File: src/rtl/ps2_host_tx_pkg.sv
// rtl/ps2_host_tx_pkg.sv - shared states, command constants and parity helper for the PS/2 host transmitter
package ps2_host_tx_pkg;

  typedef enum logic [2:0] {
    IDLE,
    INHIBIT,
    WAIT_DEV,
    SEND,
    ACK,
    RELEASE_WAIT,
    FAIL
  } state_t;

  localparam logic [7:0] PS2_CMD_SET_LEDS = 8'hED;
  localparam logic [7:0] PS2_CMD_RESET    = 8'hFF;
  localparam logic [7:0] PS2_CMD_ENABLE   = 8'hF4;
  localparam logic [7:0] PS2_RESP_ACK     = 8'hFA;

  function automatic logic odd_parity(input logic [7:0] d);
    return ~^d;
  endfunction

endpackage

File: src/rtl/ps2_host_tx_if.sv
// rtl/ps2_host_tx_if.sv - command request/status handshake between a controller and the PS/2 host transmitter
interface ps2_host_tx_if;
  logic [7:0] tx_data;
  logic       tx_start;
  logic       tx_busy;
  logic       tx_done;
  logic       tx_error;
  logic       rx_inhibit;

  modport master (output tx_data, tx_start, input tx_busy, tx_done, tx_error, rx_inhibit);
  modport slave  (input tx_data, tx_start, output tx_busy, tx_done, tx_error, rx_inhibit);
endinterface

File: src/rtl/ps2_line_sync.sv
// rtl/ps2_line_sync.sv - 2-FF synchronizer with previous-value register and falling-edge detect for one PS/2 line
module ps2_line_sync (
  input  logic clock,
  input  logic reset,
  input  logic line,
  output logic level,
  output logic fall
);

  logic s1, s2, prev;

  // Reset to the idle (released, high) level so leaving reset never fakes an edge.
  always_ff @(posedge clock) begin
    if (reset) begin
      s1   <= 1'b1;
      s2   <= 1'b1;
      prev <= 1'b1;
    end else begin
      s1   <= line;
      s2   <= s1;
      prev <= s2;
    end
  end

  assign level = s2;
  assign fall  = prev & ~s2;

endmodule

File: src/rtl/ps2_host_tx.sv
// rtl/ps2_host_tx.sv - host-to-device PS/2 command transmitter driving open-drain pull-down enables
module ps2_host_tx
  import ps2_host_tx_pkg::*;
#(
  parameter int INHIBIT_CYCLES = 5000,
  parameter int START_TIMEOUT  = 750000,
  parameter int XFER_TIMEOUT   = 100000
) (
  input  logic              clock,
  input  logic              reset,
  ps2_host_tx_if.slave      bus,
  input  logic              ps2_clk_in,
  input  logic              ps2_dat_in,
  output logic              ps2_clk_pd,
  output logic              ps2_dat_pd
);

  localparam int CNT_MAX = (START_TIMEOUT > INHIBIT_CYCLES) ? START_TIMEOUT : INHIBIT_CYCLES;
  localparam int CNT_W   = $clog2(CNT_MAX + 1);
  localparam int XCNT_W  = $clog2(XFER_TIMEOUT + 1);

  localparam logic [CNT_W-1:0]  INH_LAST   = CNT_W'(INHIBIT_CYCLES - 1);
  localparam logic [CNT_W-1:0]  START_LAST = CNT_W'(START_TIMEOUT - 1);
  localparam logic [XCNT_W-1:0] XFER_LAST  = XCNT_W'(XFER_TIMEOUT - 1);

  state_t             state, state_n;
  logic [8:0]         shift, shift_n;
  logic [3:0]         bit_cnt, bit_cnt_n;
  logic [CNT_W-1:0]   cnt, cnt_n;
  logic [XCNT_W-1:0]  xcnt, xcnt_n;
  logic               clk_pd, clk_pd_n, dat_pd, dat_pd_n;
  logic               busy, busy_n, done, done_n, error, error_n;
  logic               clk_level, clk_fall, dat_level, dat_fall;

  ps2_line_sync u_clk_sync (.clock(clock), .reset(reset), .line(ps2_clk_in), .level(clk_level), .fall(clk_fall));
  ps2_line_sync u_dat_sync (.clock(clock), .reset(reset), .line(ps2_dat_in), .level(dat_level), .fall(dat_fall));

  always_ff @(posedge clock) begin
    if (reset) begin
      state   <= IDLE;
      shift   <= '0;
      bit_cnt <= '0;
      cnt     <= '0;
      xcnt    <= '0;
      clk_pd  <= 1'b0;
      dat_pd  <= 1'b0;
      busy    <= 1'b0;
      done    <= 1'b0;
      error   <= 1'b0;
    end else begin
      state   <= state_n;
      shift   <= shift_n;
      bit_cnt <= bit_cnt_n;
      cnt     <= cnt_n;
      xcnt    <= xcnt_n;
      clk_pd  <= clk_pd_n;
      dat_pd  <= dat_pd_n;
      busy    <= busy_n;
      done    <= done_n;
      error   <= error_n;
    end
  end

  always_comb begin
    state_n   = state;
    shift_n   = shift;
    bit_cnt_n = bit_cnt;
    cnt_n     = cnt;
    xcnt_n    = xcnt;
    clk_pd_n  = clk_pd;
    dat_pd_n  = dat_pd;
    busy_n    = busy;
    done_n    = 1'b0;
    error_n   = 1'b0;

    if (state inside {SEND, ACK, RELEASE_WAIT}) xcnt_n = xcnt + 1'b1;

    case (state)
      IDLE: begin
        if (bus.tx_start) begin
          shift_n   = {odd_parity(bus.tx_data), bus.tx_data};
          bit_cnt_n = '0;
          cnt_n     = '0;
          clk_pd_n  = 1'b1;
          busy_n    = 1'b1;
          state_n   = INHIBIT;
        end
      end
      // Falls seen here come from our own clock pull-down and are ignored.
      INHIBIT: begin
        if (dat_pd) begin
          clk_pd_n = 1'b0;
          cnt_n    = '0;
          state_n  = WAIT_DEV;
        end else if (cnt == INH_LAST) begin
          dat_pd_n = 1'b1;
        end else begin
          cnt_n = cnt + 1'b1;
        end
      end
      WAIT_DEV: begin
        if (clk_fall) begin
          dat_pd_n  = ~shift[0];
          shift_n   = shift >> 1;
          bit_cnt_n = 4'd1;
          cnt_n     = '0;
          xcnt_n    = '0;
          state_n   = SEND;
        end else if (cnt == START_LAST) begin
          state_n = FAIL;
        end else begin
          cnt_n = cnt + 1'b1;
        end
      end
      SEND: begin
        if (xcnt == XFER_LAST) begin
          state_n = FAIL;
        end else if (clk_fall) begin
          if (bit_cnt < 4'd9) begin
            dat_pd_n  = ~shift[0];
            shift_n   = shift >> 1;
            bit_cnt_n = bit_cnt + 4'd1;
          end else begin
            dat_pd_n  = 1'b0;
            bit_cnt_n = 4'd10;
            state_n   = ACK;
          end
        end
      end
      ACK: begin
        if (xcnt == XFER_LAST) state_n = FAIL;
        else if (clk_fall) state_n = dat_level ? FAIL : RELEASE_WAIT;
      end
      RELEASE_WAIT: begin
        if (xcnt == XFER_LAST) begin
          state_n = FAIL;
        end else if (clk_level && dat_level) begin
          done_n  = 1'b1;
          busy_n  = 1'b0;
          state_n = IDLE;
        end
      end
      FAIL: begin
        clk_pd_n = 1'b0;
        dat_pd_n = 1'b0;
        error_n  = 1'b1;
        busy_n   = 1'b0;
        state_n  = IDLE;
      end
      default: state_n = IDLE;
    endcase
  end

  assign bus.tx_busy    = busy;
  assign bus.rx_inhibit = busy;
  assign bus.tx_done    = done;
  assign bus.tx_error   = error;
  assign ps2_clk_pd     = clk_pd;
  assign ps2_dat_pd     = dat_pd;

endmodule
File: src/flat_wrapper.sv
// flat-port wrapper written by rule: the top's interface ports become plain ports
module ps2_host_tx_flat import ps2_host_tx_pkg::*;
#(
  parameter int INHIBIT_CYCLES = 5000,
  parameter int START_TIMEOUT  = 750000,
  parameter int XFER_TIMEOUT   = 100000
)
  (clock, reset, ps2_clk_in, ps2_dat_in, ps2_clk_pd, ps2_dat_pd, bus_tx_data, bus_tx_start, bus_tx_busy, bus_tx_done, bus_tx_error, bus_rx_inhibit);
  ps2_host_tx_if bus_i ();
  input  logic clock;
  input  logic reset;
  input  logic ps2_clk_in;
  input  logic ps2_dat_in;
  output logic ps2_clk_pd;
  output logic ps2_dat_pd;
  input wire logic [$bits(bus_i.tx_data)-1:0] bus_tx_data;
  input wire logic [$bits(bus_i.tx_start)-1:0] bus_tx_start;
  output wire logic [$bits(bus_i.tx_busy)-1:0] bus_tx_busy;
  output wire logic [$bits(bus_i.tx_done)-1:0] bus_tx_done;
  output wire logic [$bits(bus_i.tx_error)-1:0] bus_tx_error;
  output wire logic [$bits(bus_i.rx_inhibit)-1:0] bus_rx_inhibit;
  assign bus_i.tx_data = bus_tx_data;
  assign bus_i.tx_start = bus_tx_start;
  assign bus_tx_busy = bus_i.tx_busy;
  assign bus_tx_done = bus_i.tx_done;
  assign bus_tx_error = bus_i.tx_error;
  assign bus_rx_inhibit = bus_i.rx_inhibit;
  ps2_host_tx #(.INHIBIT_CYCLES(INHIBIT_CYCLES), .START_TIMEOUT(START_TIMEOUT), .XFER_TIMEOUT(XFER_TIMEOUT)) u_core (.clock(clock), .reset(reset), .bus(bus_i), .ps2_clk_in(ps2_clk_in), .ps2_dat_in(ps2_dat_in), .ps2_clk_pd(ps2_clk_pd), .ps2_dat_pd(ps2_dat_pd));
endmodule
File: config.mk
export PLATFORM = ihp-sg13g2
export DESIGN_NAME = ps2_host_tx_flat
export DESIGN_NICKNAME = d
export VERILOG_FILES = /design/src/rtl/ps2_host_tx_pkg.sv /design/src/rtl/ps2_host_tx_if.sv /design/src/rtl/ps2_line_sync.sv /design/src/rtl/ps2_host_tx.sv /design/src/flat_wrapper.sv
export SDC_FILE = /design/constraint.sdc
export NUM_CORES = 1
export LEC_CHECK = 0
export BUFFER_PORTS_ARGS = -buffer_cell sg13g2_buf_1
export CORE_MARGIN = 20
export CORE_UTILIZATION = 40
export CTS_CLUSTER_DIAMETER = 40
export DETAILED_ROUTE_END_ITERATION = 8
export PLACE_DENSITY = 0.58
export SYNTH_ARGS = -nofsm -noshare
export SYNTH_HDL_FRONTEND = slang
export SYNTH_SLANG_ARGS = --single-unit
File: constraint.sdc
create_clock -name clock -period 1.9 [get_ports clock]
set_input_delay 0.285 -clock clock [delete_from_list [all_inputs] [get_ports clock]]
set_output_delay 0.285 -clock clock [all_outputs]
set_load 0.02 [all_outputs]
# Word level (Yosys, flattened, before mapping)
# Index checks and enable logic that the tools add are counted.
# classes
n_addsub	3
reduce_logical	17
eq_ne	24
n_bitwise	4
mux	49
order_cmp	1
# op_table
cell	count
$mux 20	5
$pmux 20 s3	1
$mux 17	3
$mux 9	5
$mux 3	11
$pmux 9 s3	1
$add 20x1->20 const B	1
$eq 20x13->1 const B	1
$eq 20x20->1 const B	1
$mux 4	5
$pmux 3 s6	1
$add 17x1->17 const B	1
$eq 17x17->1 const B	1
$reduce_bool 3->1	5
$mux 1	12
$ne 3x2->1 const B	4
$pmux 4 s3	1
$reduce_and 4->1	3
$ne 2x2->1 const B	5
$eq 3x3->1 const B	3
$reduce_xnor 8->1	1
$reduce_and 7->1	1
$eq 3x2->1 const B	2
$ne 2x1->1 const B	3
other kinds (17)	21
# totals
wordCells	113
out_inout_bits	6
in_bits	13
reg_bits	63

# Longest topological paths before layout
# logic_depth
word_depth	5
mapped_depth	9
depth_no_buf	6

# Modules after synthesis
# From an unflattened synthesis, not the netlist that was laid out.
# unflattened
cells_unflattened	429
area_unflattened_um2	6907.3
# by_module_without_submodules
module	area_per_inst_um2	cells_per_inst	n_inst	seq_area_each_um2
ps2_host_tx	6526.3	413	1	2841.4
ps2_line_sync	190.5	8	2	147.0

# Worst setup path before layout
# No wires, ideal clock.
# synth_path
path_kind	reg2reg
start	reg u_core.xcnt[1]
end	reg u_core.shift[0]
setup_time_ps	135
stages_incl_launch_ff	8
required_time_ps	1765
synth_period_minus_slack_ps	1370
n_path_buf	1
slack_ps	530
t_arrival_ps	1235
path_cell_list	dfrbpq_1 -> nand4_1 -> nor4_2 -> a21o_1 -> a21oi_2 -> buf_8 -> nor2_2 -> a221oi_1
# synth_between
elab_chain_len	3
# synth_rtl
element	line_no	source
from (decl)	ps2_host_tx.sv:30	logic [XCNT_W-1:0] xcnt, xcnt_n;
from (signal assigned)	ps2_host_tx.sv:55	xcnt <= xcnt_n;
$eq 17x17->1	ps2_host_tx.sv:116	if (xcnt == XFER_LAST) begin
$ne 2x2->1 (no source line)	-	
$reduce_and 6->1 (no source line)	-	
to (signal assigned)	ps2_host_tx.sv:52	shift <= shift_n;
to (decl)	ps2_host_tx.sv:27	logic [8:0] shift, shift_n;
# Every way passes these cells.
# A chain may end at the register's enable or synchronous reset.

# Worst setup path after layout
# layout_path
start	reg u_core.cnt[10]
end	reg u_core.cnt[13]
# layout_between
elab_chain_len	4
elab_cells_between_ends	11
cone_classes	add/sub (1); eq/ne (4); mux (5); reduce/logical (1)
# layout_rtl
element	line_no	source
from (decl)	ps2_host_tx.sv:29	logic [CNT_W-1:0] cnt, cnt_n;
from (signal assigned)	ps2_host_tx.sv:54	cnt <= cnt_n;
$add 20x1->20	ps2_host_tx.sv:98, ps2_host_tx.sv:112	
$mux 20, on equally long branches	ps2_host_tx.sv:109, ps2_host_tx.sv:95	
$mux 20, on equally long branches	ps2_host_tx.sv:102, ps2_host_tx.sv:91	
$pmux 20 s3	ps2_host_tx.sv:78	case (state)
# Parallel ways exist; a longest one is shown, timed or not. The select of a mux whose other input is x is not followed.

==> results.json <==
{
  "status": "finished with violations",
  "violations": "max-fanout violations",
  "cts-resized-gates": 0,
  "hold_viol_final": 0,
  "viasPerCell": 5.89,
  "drtIter0Drc": 158,
  "power.share.clock_pct": 26.3,
  "layout.filler_cells": 970,
  "slew_headroom_pct": 85.5,
  "synthCells": 423,
  "drc": 0,
  "die_w_um": 169,
  "seq_area_frac_synth_pct": 46.2,
  "p_switching_uw": 911,
  "worst_pin_slew_ps": 363,
  "gp_congestion": 0.474,
  "cts-root-buf": "buf_4",
  "fin_crit_ps": 1580,
  "hpwl_um": 8560,
  "synth_area_leaders": "dfrbpq_1, xnor2_1, nor2_1",
  "slew_violations": 0,
  "p_leak_nw": 553,
  "antenna_found_initial": 0,
  "yosysMostFrequentCell": "dfrbpq_1",
  "drv_fanout": 1,
  "ys_warn_count": 1,
  "drt_wl_total_um": 11000,
  "grt_use_metal4_pct": 0,
  "switching_share_pct": 24.0,
  "wl_per_cell_um": 21.1,
  "rsz0062_at_grt": "no",
  "fp.dieArea_um2": 28600,
  "ys_seq_elements": 63,
  "die_h_um": 169,
  "ios": 19,
  "post-place-cells": 503,
  "start_util_pct": 41.6,
  "top_usage_layer": "Metal2",
  "crit_path_start": "u_core.cnt[10]",
  "synth_cell_types": 39,
  "metal3_usage_pct": 9.42,
  "p_int_mw": 2.89,
  "stdcell_area_um2": 7560,
  "maxCapViolations": 0,
  "hold_class": "in -> reg",
  "num_vias": 3067,
  "cts.clk_slew.worst_paths_ps": 30,
  "syn_area_um2": 6670,
  "grt-ovfl-total": 0,
  "synthFlopType": "dfrbpq_1",
  "cp-end-kind": "flop",
  "drive_above_1_share_pct": 4.99,
  "clk_path_buf_depth": 2,
  "route.metal4.wl_um": 277,
  "instances_no_fill": 521,
  "ant_nets": 0,
  "taps": 0,
  "vdd.ir_drop.worst_mv": 4.17,
  "setup_violations": 0,
  "p_per_area_nw_per_um2": 503,
  "cts_tree": "built",
  "synthDominantCellAreaShare_pct": 46.2,
  "numCtsBuffers": 17,
  "hp-start": "ps2_clk_in",
  "r2r-start": "u_core.cnt[10]",
  "num_rows": 33,
  "grt_pass1_wl_um": 18400,
  "arrival_ps": 1780,
  "p_seq_share_pct": 53.8,
  "grt_usage_pct": 5.55,
  "cts_setup_buffers": 0,
  "clk_latency_ps": 330,
  "synth_top_cell_by_area": "dfrbpq_1",
  "grt_pass1_vias": 3223,
  "cts.sinks": 63,
  "wl_metal2_um": 5590,
  "layout.nets": 535,
  "wl_metal3_um": 5140,
  "coreArea_um2": 16000,
  "htree_levels": 4,
  "yosys-top-cells-count": "dfrbpq_1, nor2_1, a21oi_1, o21ai_1, nand2_1",
  "placed_cell_area_um2": 7160,
  "fin_skew_ps": 7.84,
  "grt_max_degree": 17,
  "cp_max_fo": 8,
  "finalCritPeriodShare_pct": 83.0,
  "antenna_cells": 0,
  "fmax_mhz": 634,
  "numPortBuffers": 18,
  "timing.setup.tns_ps": 0,
  "ctsHoldBuffers": 0,
  "first_pass_iters": 4,
  "critical_path_class": "reg -> reg",
  "synthToLayoutAreaGrowth_pct": 13.3,
  "p_comb_share_pct": 19.9,
  "avgSynthCellArea_um2": 15.8,
  "cp.required_ps": 2100,
  "grtUsagemetal2_pct": 13.2,
  "worst_setup_path_start_kind": "flop"
}
[critical path: stages (launching register included)]
cell and delay (ps):
dfrbpq_1 210, nor4_1 210, nand3_1 180, nor4_1 180, buf_1 170, or4_1 140, buf_1 170, or3_1 130
a21oi_1 60
[stage by stage]
step	hold WS, ps	utilization [%]	power (mW)	setup slack, ps
2_1_floorplan	266	-	2.67	530
3_5_place_dp	273	44.6	2.82	340
4_1_cts	103	47.1	3.84	318
5_1_grt	100	47.1	3.99	176
6_report	121	47.1	3.80	324
3_3_place_gp	269	44.6	2.81	345
[area by class of cell]
class                   instances  area, um2  share of cell area (%)
clock buffers                  17        392                    5.18
clock inverters                 1       5.44                  0.0720
inverters                      20        109                    1.44
multi-input cells             310       3170                    41.9
flip-flops and latches         63       3090                    40.8
tie cells                      63        457                    6.05
repair buffers                 47        341                    4.51
[flip-flops by register name, indices dropped and copies added (netlist names)]
signal	count
u_core.cnt	20
u_core.ps2_clk_pd	1
u_core.u_dat_sync.level	1
u_core.u_clk_sync.prev	1
u_core.shift	9
u_core.u_dat_sync.s1	1
u_core.u_clk_sync.s1	1
u_core.u_clk_sync.level	1
u_core.bus.tx_done	1
u_core.bus.tx_error	1
u_core.bus.rx_inhibit	1
u_core.state	3
u_core.ps2_dat_pd	1
u_core.bit_cnt	4
u_core.xcnt	17
[per-layer routing]
metal,up-vias,part of all wire [%]
Metal1,1655,-
Metal2,1364,51
Metal3,48,47
Metal4,0,2.5
Metal5,-,0
[logic make-up (layout without fill, tap and decap cells)]
kind of cell	count (synthesis)	in the layout	synth area share [%]
buf+inv	49	85	6.14
xor+xnor	36	36	7.83
other cells	1	63	0.109
simple gates	193	193	27.1
compound gates	80	80	12.3
mux	1	1	0.272
flops	63	63	46.2
[power groups by stage]
stage	Clock, mW	Sequential, mW	Combinational [mW]
2_1_floorplan	0	2.05	0.623
3_3_place_gp	0	2.06	0.748
3_5_place_dp	0	2.06	0.756
4_1_cts	1.03	2.05	0.759
5_1_grt	1.08	2.06	0.853
6_report	0.999	2.05	0.757
[worst paths after layout]
check                            end  slack [ps]  cells after the start
max                   u_core.cnt[13]         320                      8
min             u_core.u_clk_sync.s1         120                      2
max reg2reg           u_core.cnt[13]         320                      8
min reg2reg  u_core.u_clk_sync.level         280                      1
[layout by cell type, fill, tap and decap left out, types with 14 or more instances in the layout]
master	netlist	routed
a21oi_1	29	29
buf_1	18	47
buf_8	3	16
dfrbpq_1	63	63
inv_1	20	21
nand2_1	26	26
nand3_1	18	18
nand4_1	14	14
nor2_1	47	47
nor4_1	17	17
o21ai_1	29	29
tiehi	1	63
xnor2_1	24	24
Note: power is estimated with default switching activity, not from simulation.
